--- config.mk ---
export PLATFORM = asap7
export DESIGN_NAME = rs_station_param
export DESIGN_NICKNAME = d
export VERILOG_FILES = /design/src/rtl/rs_station_param.sv
export SDC_FILE = /design/constraint.sdc
export NUM_CORES = 1
export LEC_CHECK = 0
export ABC_AREA = 1
export BUFFER_PORTS_ARGS = -buffer_cell BUFx2_ASAP7_75t_R
export CORE_MARGIN = 1.5
export CORE_UTILIZATION = 55
export CORNER = BC
export CTS_CLUSTER_DIAMETER = 40
export DETAILED_ROUTE_END_ITERATION = 6
export PLACE_DENSITY_LB_ADDON = 0.25
export RECOVER_POWER = 100
export SLEW_MARGIN = 20
export SYNTH_ARGS = -nofsm -noshare
export SYNTH_HDL_FRONTEND = slang
export SYNTH_SLANG_ARGS = --single-unit
--- constraint.sdc ---
# times in ps, capacitances in fF
create_clock -name clk1 -period 242 [get_ports clk1]
set_clock_uncertainty 20 [all_clocks]
set_input_delay 48.4 -clock clk1 [delete_from_list [all_inputs] [get_ports clk1]]
set_output_delay 48.4 -clock clk1 [all_outputs]
set_load 2 [all_outputs]
--- src/rtl/rs_station_param.sv ---
// Tomasulo reservation station: holds waiting ops, snoops the CDB and issues one ready op per cycle.
// Define RS_AGE_SELECT_EN to issue oldest-ready first; otherwise the lowest-index ready entry issues.
module rs_station_param #(
    parameter int unsigned ENTRIES = 4,
    parameter int unsigned DATA_W  = 16,
    parameter int unsigned TAG_W   = 3,
    parameter int unsigned OP_W    = 5
) (
    input  logic                      clk1,
    input  logic                      rst,
    input  logic                      flush,
    input  logic                      alloc_valid,
    output logic                      alloc_ready,
    input  logic [OP_W-1:0]           alloc_func,
    input  logic [TAG_W-1:0]          alloc_dest,
    input  logic [DATA_W-1:0]         alloc_vj,
    input  logic [DATA_W-1:0]         alloc_vk,
    input  logic [TAG_W-1:0]          alloc_qj,
    input  logic [TAG_W-1:0]          alloc_qk,
    input  logic                      alloc_qj_busy,
    input  logic                      alloc_qk_busy,
    input  logic                      cdb_valid,
    input  logic [TAG_W-1:0]          cdb_tag,
    input  logic [DATA_W-1:0]         cdb_data,
    output logic                      issue_valid,
    input  logic                      issue_ready,
    output logic [OP_W-1:0]           issue_func,
    output logic [DATA_W-1:0]         issue_vj,
    output logic [DATA_W-1:0]         issue_vk,
    output logic [TAG_W-1:0]          issue_dest,
    output logic [$clog2(ENTRIES):0]  count
);

    localparam int unsigned IDX_W = (ENTRIES > 1) ? $clog2(ENTRIES) : 1;
    localparam int unsigned CNT_W = $clog2(ENTRIES) + 1;

    logic [ENTRIES-1:0] valid_q;
    logic [ENTRIES-1:0] qj_busy_q;
    logic [ENTRIES-1:0] qk_busy_q;
    logic [OP_W-1:0]    func_q [ENTRIES];
    logic [TAG_W-1:0]   dest_q [ENTRIES];
    logic [DATA_W-1:0]  vj_q   [ENTRIES];
    logic [DATA_W-1:0]  vk_q   [ENTRIES];
    logic [TAG_W-1:0]   qj_q   [ENTRIES];
    logic [TAG_W-1:0]   qk_q   [ENTRIES];

    logic [ENTRIES-1:0] ready;
    logic [ENTRIES-1:0] cand;
    logic [ENTRIES-1:0] wake_j;
    logic [ENTRIES-1:0] wake_k;
    logic [IDX_W-1:0]   alloc_idx;
    logic [IDX_W-1:0]   sel_idx;
    logic               alloc_fire;
    logic               issue_fire;
    logic               fwd_j;
    logic               fwd_k;

    // Readiness and CDB tag match, all entries in parallel
    always_comb begin
        ready  = valid_q & ~qj_busy_q & ~qk_busy_q;
        wake_j = '0;
        wake_k = '0;
        for (int i = 0; i < int'(ENTRIES); i++) begin
            wake_j[i] = cdb_valid && valid_q[i] && qj_busy_q[i] && (qj_q[i] == cdb_tag);
            wake_k[i] = cdb_valid && valid_q[i] && qk_busy_q[i] && (qk_q[i] == cdb_tag);
        end
    end

    // Lowest-index free slot; a slot freed by this cycle's issue is not visible yet
    always_comb begin
        alloc_idx = '0;
        for (int i = int'(ENTRIES) - 1; i >= 0; i--) begin
            if (!valid_q[i]) alloc_idx = IDX_W'(i);
        end
    end

    assign alloc_ready = ~&valid_q;
    assign alloc_fire  = alloc_valid && alloc_ready;
    assign fwd_j       = cdb_valid && alloc_qj_busy && (alloc_qj == cdb_tag);
    assign fwd_k       = cdb_valid && alloc_qk_busy && (alloc_qk == cdb_tag);

`ifdef RS_AGE_SELECT_EN
    // older_q[a][b] set means entry a was allocated before entry b
    logic [ENTRIES-1:0] older_q [ENTRIES];

    always_comb begin
        cand = ready;
        for (int i = 0; i < int'(ENTRIES); i++) begin
            for (int j = 0; j < int'(ENTRIES); j++) begin
                if (ready[j] && older_q[j][i]) cand[i] = 1'b0;
            end
        end
    end

    always_ff @(posedge clk1) begin
        if (rst) begin
            older_q <= '{default: '0};
        end else if (alloc_fire && !flush) begin
            for (int j = 0; j < int'(ENTRIES); j++) begin
                older_q[alloc_idx][j] <= 1'b0;
                older_q[j][alloc_idx] <= valid_q[j];
            end
        end
    end

    always_comb begin
        sel_idx = '0;
        for (int i = int'(ENTRIES) - 1; i >= 0; i--) begin
            if (cand[i]) sel_idx = IDX_W'(i);
        end
    end
`else
    // A stalled presentation is held so the FU sees a stable op
    logic             hold_vld_q;
    logic [IDX_W-1:0] hold_idx_q;

    assign cand = ready;

    always_comb begin
        sel_idx = '0;
        for (int i = int'(ENTRIES) - 1; i >= 0; i--) begin
            if (cand[i]) sel_idx = IDX_W'(i);
        end
        if (hold_vld_q) sel_idx = hold_idx_q;
    end

    always_ff @(posedge clk1) begin
        if (rst || flush) begin
            hold_vld_q <= 1'b0;
        end else begin
            hold_vld_q <= issue_valid && !issue_ready;
            hold_idx_q <= sel_idx;
        end
    end
`endif

    assign issue_valid = |ready;
    assign issue_fire  = issue_valid && issue_ready;
    assign issue_func  = func_q[sel_idx];
    assign issue_vj    = vj_q[sel_idx];
    assign issue_vk    = vk_q[sel_idx];
    assign issue_dest  = dest_q[sel_idx];

    always_comb begin
        count = '0;
        for (int i = 0; i < int'(ENTRIES); i++) begin
            count = count + CNT_W'(valid_q[i]);
        end
    end

    // Occupancy and pending-operand flags
    always_ff @(posedge clk1) begin
        if (rst || flush) begin
            valid_q   <= '0;
            qj_busy_q <= '0;
            qk_busy_q <= '0;
        end else begin
            qj_busy_q <= qj_busy_q & ~wake_j;
            qk_busy_q <= qk_busy_q & ~wake_k;
            if (issue_fire) valid_q[sel_idx] <= 1'b0;
            if (alloc_fire) begin
                valid_q[alloc_idx]   <= 1'b1;
                qj_busy_q[alloc_idx] <= alloc_qj_busy && !fwd_j;
                qk_busy_q[alloc_idx] <= alloc_qk_busy && !fwd_k;
            end
        end
    end

    // Payload; contents of invalid entries are don't-care
    always_ff @(posedge clk1) begin
        for (int i = 0; i < int'(ENTRIES); i++) begin
            if (wake_j[i]) vj_q[i] <= cdb_data;
            if (wake_k[i]) vk_q[i] <= cdb_data;
        end
        if (alloc_fire) begin
            func_q[alloc_idx] <= alloc_func;
            dest_q[alloc_idx] <= alloc_dest;
            qj_q[alloc_idx]   <= alloc_qj;
            qk_q[alloc_idx]   <= alloc_qk;
            vj_q[alloc_idx]   <= fwd_j ? cdb_data : alloc_vj;
            vk_q[alloc_idx]   <= fwd_k ? cdb_data : alloc_vk;
        end
    end

endmodule

==> metrics.csv, run 1 <==
stage,metric,value,unit
outcome,outcome,finished with violations,
outcome,violations,negative setup slack,
floorplanning,top_level_ports,118,
power,power.density,15700,nW/um^2
floorplanning,start_util,0.559,
timing,rsz0062_at_grt,true,
clock_network,cts_num_sinks,199,
logic_synthesis,ys_seq_elements,199,
cells_and_area,drive_above_1_share,0.275,
timing,finalSetupViolCount,153,
flow_run,drv_cap,0,
place,dp.cells,1880,
timing,finalCritPeriodShare,1.36,
clock_network,tritoncts,built,
worst_setup_path,cpPeakStageDelay,46,ps
logic_synthesis,ys_seq_area_frac,0.303,
cells_and_area,area_growth,17.6,%
cells_and_area,final_core_util,0.657,
logic_synthesis,post_synth_inst_count,1577,
timing,finalHoldViolations,0,
worst_setup_path,worstPathMaxFanout,7,
global_route,grt_pass1_vias,13347,
floorplanning,die_width,21.6,um
timing,fmax,3030,MHz
floorplanning,row_count,68,
route,drtAntennaViolNets,0,
floorplanning,die_area,469,sq um
power,p_sw_frac,0.297,
power,internal_power,2.48,mW
power,power_frac_seq,0.435,
logic_synthesis,synth_cell_types,31,
cells_and_area,diodes,0,
place,place_hpwl,3470,um
logic_synthesis,synthesis.area,191,sq um
route,routed_via_density,7.17,
clock_network,cts_max_path_buffers,2,
logic_synthesis,synth.yosys.warnings,1,
route,wire_per_inst,2.34,um
hold_path,hold_path_class,input pin to flip-flop,
route,wl,4670,um
floorplanning,die_h,21.6,um
place,gp_congestion,0.572,
timing,layout_min_cycle_time,330,ps
logic_synthesis,synthFlopType,DFFHQNx1,
power,irDropWorstVdd,7.97,mV
cells_and_area,fin_area,225,sq um
route,firstDrtPassIters,4,
place,placed_area,211,sq um
timing,relSlewSlack,0.647,
timing,drv_slew,0,
clock_network,numCtsBuffers,17,
worst_setup_path,cp.required,174,ps
power,combPwrFrac,0.226,
cells_and_area,nNetsFinal,1921,
worst_setup_path,crit_arrival,261,ps
power,switching_power,1.04,mW
route,num_vias,14309,
worst_setup_path,crit_chain,NAND2x1 > NOR2x1 > OAI21x1 > AOI21x1 > BUFx3 > BUFx6f > NOR2x1 > OAI21x1 > NAND2x1 > BUFx3,
place,numPortBuffers,117,
clock_network,htreeDepth,4,
logic_synthesis,syn_nets,1651,
global_route,grt_max_degree,30,
power,leakagePower,157,nW
global_route,overflow,0,
cells_and_area,stdcell_count,1995,
clock_network,worstSkewPairLatency,67,ps
timing,tightest_slew,113,ps
clock_network,clockRootBuffer,BUFx4,
worst_setup_path,end_kind,output port,
timing,fin_ws,-87.7,ps
floorplanning,core,342,sq um
global_route,grt_first_pass_wirelength,7140,um
worst_setup_path,cp_slowest_cell,DFFHQNx1,
worst_setup_path,critPathKind,flip-flop to output port,
logic_synthesis,async_flop_share,0,
route,drc_errors,0,
power,pwr-share-clk,0.340,
timing,fin_hold_ws,1.41,ps
logic_synthesis,synth.avg_cell_area,0.121,sq um
worst_setup_path,startpoint_type,flip-flop,
global_route,gr-usage-all-layers,0.123,
place,place_ws,-20.3,ps
route,drtIter0Drc,219,
clock_network,path_clk_slew,16,ps
[what timing repair did]
action / in CTS / in global routing
gates cloned: 1 / 0
setup buffers: 5 / 4
hold buffers: 73 / 2
hold endpoints to repair: 192 / 3
pin swaps: 8 / 7
setup endpoints to repair: 45 / 61
resized for setup: 36 / 9
[synth_stat cells (7+ instances only)]
| library cell | count | area [sq um] |
|---|---|---|
| AO21x1 | 75 | 6.56 |
| NOR2x1 | 258 | 22.6 |
| AND2x2 | 11 | 0.962 |
| NAND2x2 | 33 | 4.81 |
| OAI21x1 | 202 | 23.6 |
| AOI22x1 | 98 | 14.3 |
| AND3x1 | 40 | 3.50 |
| AOI21x1 | 46 | 5.37 |
| OA21x2 | 36 | 3.67 |
| XOR2x2 | 12 | 1.92 |
| BUFx4f | 12 | 1.40 |
| BUFx6f | 9 | 1.31 |
| INVx2 | 7 | 0.408 |
| INVx1 | 181 | 7.92 |
| DFFHQNx1 | 199 | 58.0 |
| XOR2x1 | 15 | 2.62 |
| BUFx2 | 38 | 2.77 |
| BUFx3 | 28 | 2.45 |
| NAND2x1 | 237 | 20.7 |
| NOR2x2 | 17 | 2.48 |
[layout make-up]
cell class              count  area, sq um
clock buffers              24         5.66
clock inverters             7         1.17
fillers                  1844          117
inverters                 192         8.65
multi-input cells        1094          116
flip-flops and latches    199         58.1
well taps                 136         3.97
repair buffers            343         31.3
[power groups by stage]
stage / Combinational [mW] / Clock [mW] / Sequential, mW
2_1_floorplan: 0.614 / 0 / 1.56
3_3_place_gp: 0.756 / 0 / 1.57
3_5_place_dp: 0.762 / 0 / 1.57
4_1_cts: 0.797 / 1.20 / 1.53
5_1_grt: 0.833 / 1.23 / 1.54
6_report: 0.794 / 1.20 / 1.53
[metrics by stage]
step / TNS, ps / power (mW)
floorplan: -38.9 / 2.17
global placement: -713 / 2.33
detailed placement: -792 / 2.33
CTS: -3647 / 3.52
global route: -5859 / 3.60
finish: -4779 / 3.52
[cells by family after synthesis]
family | count (synthesis) | synth area share
fa+ha+maj | 1 | 0.00107
simple gates | 608 | 0.299
flops | 199 | 0.303
buf+inv | 284 | 0.0927
xor+xnor | 28 | 0.0246
compound gates | 457 | 0.280
[state kept, by name (all words and copies together) (netlist names)]
| signal | count |
|---|---|
| dest_q | 12 |
| func_q | 20 |
| hold_idx_q | 2 |
| hold_vld_q | 1 |
| qj_busy_q | 4 |
| qj_q | 12 |
| qk_busy_q | 4 |
| qk_q | 12 |
| valid_q | 4 |
| vj_q | 64 |
| vk_q | 64 |
[metal layers]
layer,routed length [um],track usage
M2,1710,0.294
M3,2280,0.250
M4,585,0.0309
M5,95,0.0198
M6,0,0
M7,0,0
[path summary, 6_finish.rpt]
check / slack, ps / start / endpoint / cells after the start
worst min register to register: 25 / vj_q[2][10] / vj_q[2][10] / 3
worst max register to register: -28 / valid_q[0] / vk_q[2][13] / 9
worst max-delay path: -88 / qk_busy_q[2] / issue_vk[12] / 10
worst min-delay path: 1 / cdb_data[3] / vj_q[3][3] / 5
[cells in the final DEF, fill, tap and decap left out, types with 4 or more instances in the layout]
cell type  instances
OAI21x1          202
DFFHQNx2           5
INVx1            181
NAND2x2           35
BUFx3             88
BUFx6f            67
XOR2x1            15
BUFx24             4
AOI21x1           46
DFFHQNx1         194
AO21x1            75
XOR2x2            12
NOR2x2            18
INVx2              7
NAND2x1          235
BUFx2            185
OA21x2            36
AND3x1            40
BUFx10            16
AOI22x1           98
NOR2x1           257
AND2x2            11
INVx3              4
[critical path: cells and delay by family, from the launching register on]
kind | cells | cell delay [ps]
flops | 1 | 46
simple gates | 4 | 50
compound gates | 3 | 38
buf+inv | 3 | 56
(Power assumes the default switching activity.)
==> inputs of run 2 (changes only) <==
SKIP_CTS_REPAIR_TIMING = 1   (was default)
==> metrics.csv, run 2 (same netlist as run 1, synthesis figures left out) <==
stage,metric,value,unit,change
power,leakagePower,158,nW,+0.85%
route,drtAntennaViolNets,0,,unchanged
power,power.density,15600,nW/um^2,-0.32%
power,internal_power,2.48,mW,about the same
floorplanning,die_area,469,sq um,unchanged
clock_network,cts_num_sinks,199,,unchanged
clock_network,cts_max_path_buffers,2,,unchanged
outcome,outcome,finished with violations,,
route,wire_per_inst,2.35,um,+0.49%
route,drtIter0Drc,228,,+4.1%
worst_setup_path,critPathTopFamily,buffers and inverters,,
cells_and_area,reg_top3,"vj_q x64, vk_q x64, func_q x20",,
timing,fin_ws,-89.9,ps,-2.18 ps
worst_setup_path,cp.required,174,ps,about the same
floorplanning,row_count,68,,unchanged
worst_setup_path,worstPathMaxFanout,9,,+2
worst_setup_path,cpPeakStageDelay,51,ps,+5 ps
power,p_sw_frac,0.297,,+0.000591
place,numPortBuffers,117,,unchanged
worst_setup_path,startpoint_type,flip-flop,,
worst_setup_path,crit_arrival,264,ps,+2 ps
place,place_ws,-20.3,ps,unchanged
global_route,grt_pass1_vias,12954,,-2.9%
route,wl,4690,um,+0.54%
cells_and_area,drive_above_1_share,0.280,,+0.00415
outcome,violations,negative setup slack,,
cells_and_area,diodes,0,,unchanged
floorplanning,die_h,21.6,um,unchanged
floorplanning,top_level_ports,118,,unchanged
timing,finalSetupViolCount,45,,-71%
clock_network,numCtsBuffers,17,,unchanged
timing,finalCritPeriodShare,1.37,,+0.00902
cells_and_area,nNetsFinal,1922,,+0.052%
floorplanning,die_width,21.6,um,unchanged
clock_network,path_clk_slew,16,ps,about the same
floorplanning,start_util,0.559,,unchanged
cells_and_area,final_core_util,0.660,,+0.00277
clock_network,tritoncts,built,,
flow_run,drv_cap,0,,unchanged
worst_setup_path,end_kind,output port,,
timing,drv_slew,0,,unchanged
power,switching_power,1.05,mW,+0.30%
clock_network,htreeDepth,4,,unchanged
clock_network,clockRootBuffer,BUFx4,,
timing,fmax,3010,MHz,-0.66%
place,dp.cells,1880,,unchanged
worst_setup_path,cp_slowest_cell,DFFHQNx1,,
route,firstDrtPassIters,4,,unchanged
route,routed_via_density,7.22,,+0.65%
cells_and_area,layout.cells.most_common,NOR2x1,,
power,power_frac_seq,0.434,,about the same
timing,relSlewSlack,0.717,,+0.0701
power,pwr-share-clk,0.340,,about the same
cells_and_area,fillers,1845,,+0.054%
timing,finalHoldViolations,0,,unchanged
power,combPwrFrac,0.226,,about the same
worst_setup_path,critPathKind,flip-flop to output port,,
power,irDropWorstVdd,7.97,mV,about the same
timing,tightest_slew,90.7,ps,-22.4 ps
worst_setup_path,worst-path-buf-inv,5,,+2
cells_and_area,final_cell_mix,"253 x NOR2x1, 235 x NAND2x1, 202 x OAI21x1",,
cells_and_area,area_growth,18.0,%,
timing,layout_min_cycle_time,332,ps,+2.18 ps
route,drc_errors,0,,unchanged
place,place_hpwl,3470,um,unchanged
worst_setup_path,crit_chain,INVx4 > NAND3x2 > NAND2x1 > INVx2 > AOI21x1 > BUFx6f > BUFx6f > OAI21x1 > NAND2x1 > BUFx2,,
global_route,grt_max_degree,30,,unchanged
timing,rsz0062_at_grt,true,,
hold_path,hold_path_class,input pin to flip-flop,,
cells_and_area,stdcell_count,1996,,+0.050%
global_route,gr-usage-all-layers,0.120,,-0.00212
global_route,grt_first_pass_wirelength,7000,um,-1.9%
place,gp_congestion,0.572,,unchanged
floorplanning,core,342,sq um,unchanged
global_route,overflow,0,,unchanged
route,num_vias,14409,,+0.70%
clock_network,worstSkewPairLatency,67,ps,about the same
run 2: layout make-up:
type                    instances  area [sq um]  area share
inverters                     192          8.68      0.0384
clock buffers                  24          5.66      0.0251
multi-input cells            1094           116       0.516
repair buffers                344          31.8       0.141
well taps                     136          3.97      0.0176
clock inverters                 7          1.17     0.00517
flip-flops and latches        199          58.1       0.257
run 2: through the flow:
step	power (mW)	area (sq um)	setup TNS (ps)	hold WS, ps
after global routing	3.60	226	-4101	0.137
after floorplan	2.17	193	-38.9	23.6
after global placement	2.33	211	-713	24.5
final	3.52	226	-3683	0.924
after CTS	3.49	218	-3758	-22.5
after detailed placement	2.33	211	-792	24.7
run 2: worst paths after layout:
path	from	endpoint	slack, ps	cells past startpoint
worst max register to register	valid_q[1]	qk_q[2][1]	1	9
worst min-delay path	cdb_data[5]	vj_q[3][5]	0.9	5
worst min register to register	vj_q[2][9]	vj_q[2][9]	25	3
worst max-delay path	valid_q[1]	issue_dest[2]	-90	10
run 2: worst register-to-register path, delay by kind of cell, from the launching register on:
| kind | cells | stage delay (ps) |
|---|---|---|
| buffers and inverters | 4 | 94 |
| DFF | 1 | 52 |
| and+or+nand+nor | 4 | 52 |
| AOI/OAI and AO/OA | 1 | 14 |
run 2: per-layer routing:
layer | vias to the layer above | track usage | routed length [um]
M3 | 934 | 0.243 | 2290
M7 | - | 0 | 0
M6 | 0 | 0 | 0
M4 | 98 | 0.0299 | 591
M5 | 0 | 0.0193 | 99
M2 | 7799 | 0.292 | 1720
M1 | 5578 | - | -
run 2: power groups by stage:
stage	combinational (mW)	clock (mW)	sequential, mW
floorplan	0.614	0	1.56
finish	0.796	1.20	1.53
global placement	0.756	0	1.57
detailed placement	0.762	0	1.57
global route	0.835	1.23	1.54
CTS	0.765	1.20	1.53
==> inputs of run 3 (changes only) <==
CORE_UTILIZATION = 48   (was 55)
SLEW_MARGIN = 40   (was 20)
==> metrics.csv, run 3 (same netlist as run 1, synthesis figures left out) <==
stage,metric,value,unit,change
outcome,outcome,finished with violations,,
outcome,violations,negative setup slack,,
floorplanning,start_util,0.487,,-0.0722
clock_network,htreeDepth,4,,unchanged
floorplanning,row_count,73,,+7.4%
worst_setup_path,crit_arrival,262,ps,about the same
timing,relSlewSlack,0.546,,-0.171
clock_network,tritoncts,built,,
power,p_sw_frac,0.292,,-0.00514
hold_path,hold_depth,5,,unchanged
floorplanning,core,393,sq um,+15%
power,leakagePower,160,nW,+1.1%
floorplanning,die_width,23.0,um,+6.1%
route,drtAntennaViolNets,0,,unchanged
clock_network,clockRootBuffer,BUFx4,,
cells_and_area,stdcell_count,2017,,+1.1%
route,routed_via_density,7.22,,about the same
route,wl,4850,um,+3.4%
cells_and_area,nNetsFinal,1932,,+0.52%
place,place_ws,-16.2,ps,+4.10 ps
floorplanning,die_area,527,sq um,+13%
timing,layout_min_cycle_time,330,ps,-1.47 ps
power,power_frac_seq,0.422,,-0.012
cells_and_area,final_cell_mix,"256 x NOR2x1, 236 x NAND2x1, 204 x BUFx2",,
global_route,grt_pass1_vias,12825,,-1.0%
power,power.total,3.62,mW,+2.8%
timing,rsz0062_at_grt,true,,
power,combPwrFrac,0.223,,-0.003
global_route,grt_first_pass_wirelength,7190,um,+2.7%
route,drtIter0Drc,184,,-19%
clock_network,worstSkewPairLatency,67,ps,about the same
worst_setup_path,critPathKind,flip-flop to output port,,
clock_network,numCtsBuffers,17,,unchanged
timing,tightest_slew,145,ps,+54.8 ps
timing,fmax,3030,MHz,+0.44%
worst_setup_path,startpoint_type,flip-flop,,
hold_path,min_to,vj_q[3][11],,
power,internal_power,2.56,mW,+3.6%
power,pwr-share-clk,0.355,,+0.015
timing,finalSetupTns,-3757,ps,-74.9 ps
global_route,grt_max_degree,38,,+27%
power,switching_power,1.06,mW,+1.0%
place,place_hpwl,3600,um,+3.7%
clock_network,path_clk_slew,15,ps,about the same
cells_and_area,layout.cells.most_common,NOR2x1,,
place,numPortBuffers,117,,unchanged
hold_path,hold_path_class,input pin to flip-flop,,
worst_setup_path,end_kind,output port,,
power,power.density,16000,nW/um^2,+2.2%
timing,finalSetupViolCount,73,,+62%
clock_network,cts_num_sinks,199,,unchanged
timing,finalCritPeriodShare,1.37,,-0.00607
route,drc_errors,0,,unchanged
place,placed_area,212,sq um,+0.18%
clock_network,cts_max_path_buffers,2,,unchanged
worst_setup_path,cp.required,174,ps,about the same
timing,fin_hold_ws,2.08,ps,+1.15 ps
route,num_vias,14556,,+1.0%
place,dp.cells,1887,,+0.37%
cells_and_area,drive_above_1_share,0.280,,+0.000494
global_route,overflow,0,,unchanged
global_route,gr-usage-all-layers,0.109,,-0.0117
power,irDropWorstVdd,6.51,mV,-18%
worst_setup_path,worstPathMaxFanout,9,,unchanged
route,firstDrtPassIters,4,,unchanged
timing,finalHoldViolations,0,,unchanged
floorplanning,top_level_ports,118,,unchanged
cells_and_area,fin_area,227,sq um,+0.56%
flow_run,drv_cap,0,,unchanged
cells_and_area,fillers,2145,,+16%
hold_path,hold_start,cdb_data[11],,
floorplanning,die_h,23.0,um,+6.1%
cells_and_area,diodes,0,,unchanged
route,wire_per_inst,2.40,um,+2.3%
cells_and_area,final_core_util,0.578,,-0.0819
worst_setup_path,r2r_cells,6,,-3
timing,fin_ws,-88.4,ps,+1.47 ps
cells_and_area,area_growth,18.7,%,
worst_setup_path,rrSetupSlack,-10,ps,-12 ps
worst_setup_path,r2r-end,vj_q[0][3],,
cells_and_area,reg_top3,"vj_q x64, vk_q x64, func_q x20",,
timing,drv_slew,0,,unchanged
place,gp_congestion,0.584,,+2.0%
worst_setup_path,reg2reg_from,valid_q[0],,
-- run 3: cell count changes in the layout (fill, tap and decap cells not counted), moves of 4 or more --
cell | previous run | this run
INVx5 | 0 | 4
BUFx12f | 0 | 6
BUFx3 | 97 | 71
BUFx2 | 175 | 204
BUFx4f | 1 | 5
-- run 3: worst max-delay path by stage --
stage,start,to,slack [ps],cells after the start
global route,valid_q[0],issue_vj[6],-98,11
detailed placement,valid_q[0],issue_vj[6],-16,11
finish,valid_q[0],issue_vj[6],-88,11
CTS,valid_q[0],issue_vj[6],-93,11
floorplan,valid_q[0],issue_vj[10],-1,10
global placement,valid_q[0],issue_vj[5],-16,11
-- run 3: final cells by class --
cell class                      count  area [sq um]  area share
Clock inverter                      6         0.642     0.00283
Sequential cell                   199          58.1       0.256
Clock buffer                       26          6.33      0.0279
Timing Repair Buffer              354          33.2       0.146
Tap cell                          146          4.26      0.0188
Inverter                          192          8.65      0.0381
Multi-Input combinational cell   1094           116       0.510
-- run 3: critical path, stage by stage, from the launching register on --
cell and delay (ps):
DFFHQNx2 48, INVx4 10, NAND3x2 8, NAND2x1 13, INVx1 10, AOI21x1 14, BUFx6f 20, BUFx6f 19
NAND2x1 7, AO21x1 16, NAND2x1 7, BUFx2 16
-- run 3: routing by layer --
metal	global-route usage	up-vias	routed length [um]
M1	-	5598	-
M2	0.266	8045	1920
M3	0.217	823	2340
M4	0.0232	90	492
M5	0.0218	0	100
M6	0	0	0
M7	0	-	0
-- run 3: power by group through the flow --
stage                     clock network, mW  registers [mW]  logic [mW]
after floorplan                           0            1.56       0.614
after global placement                    0            1.57       0.763
after detailed placement                  0            1.57       0.768
after CTS                              1.29            1.53       0.772
after global routing                   1.33            1.53       0.848
final                                  1.29            1.53       0.809
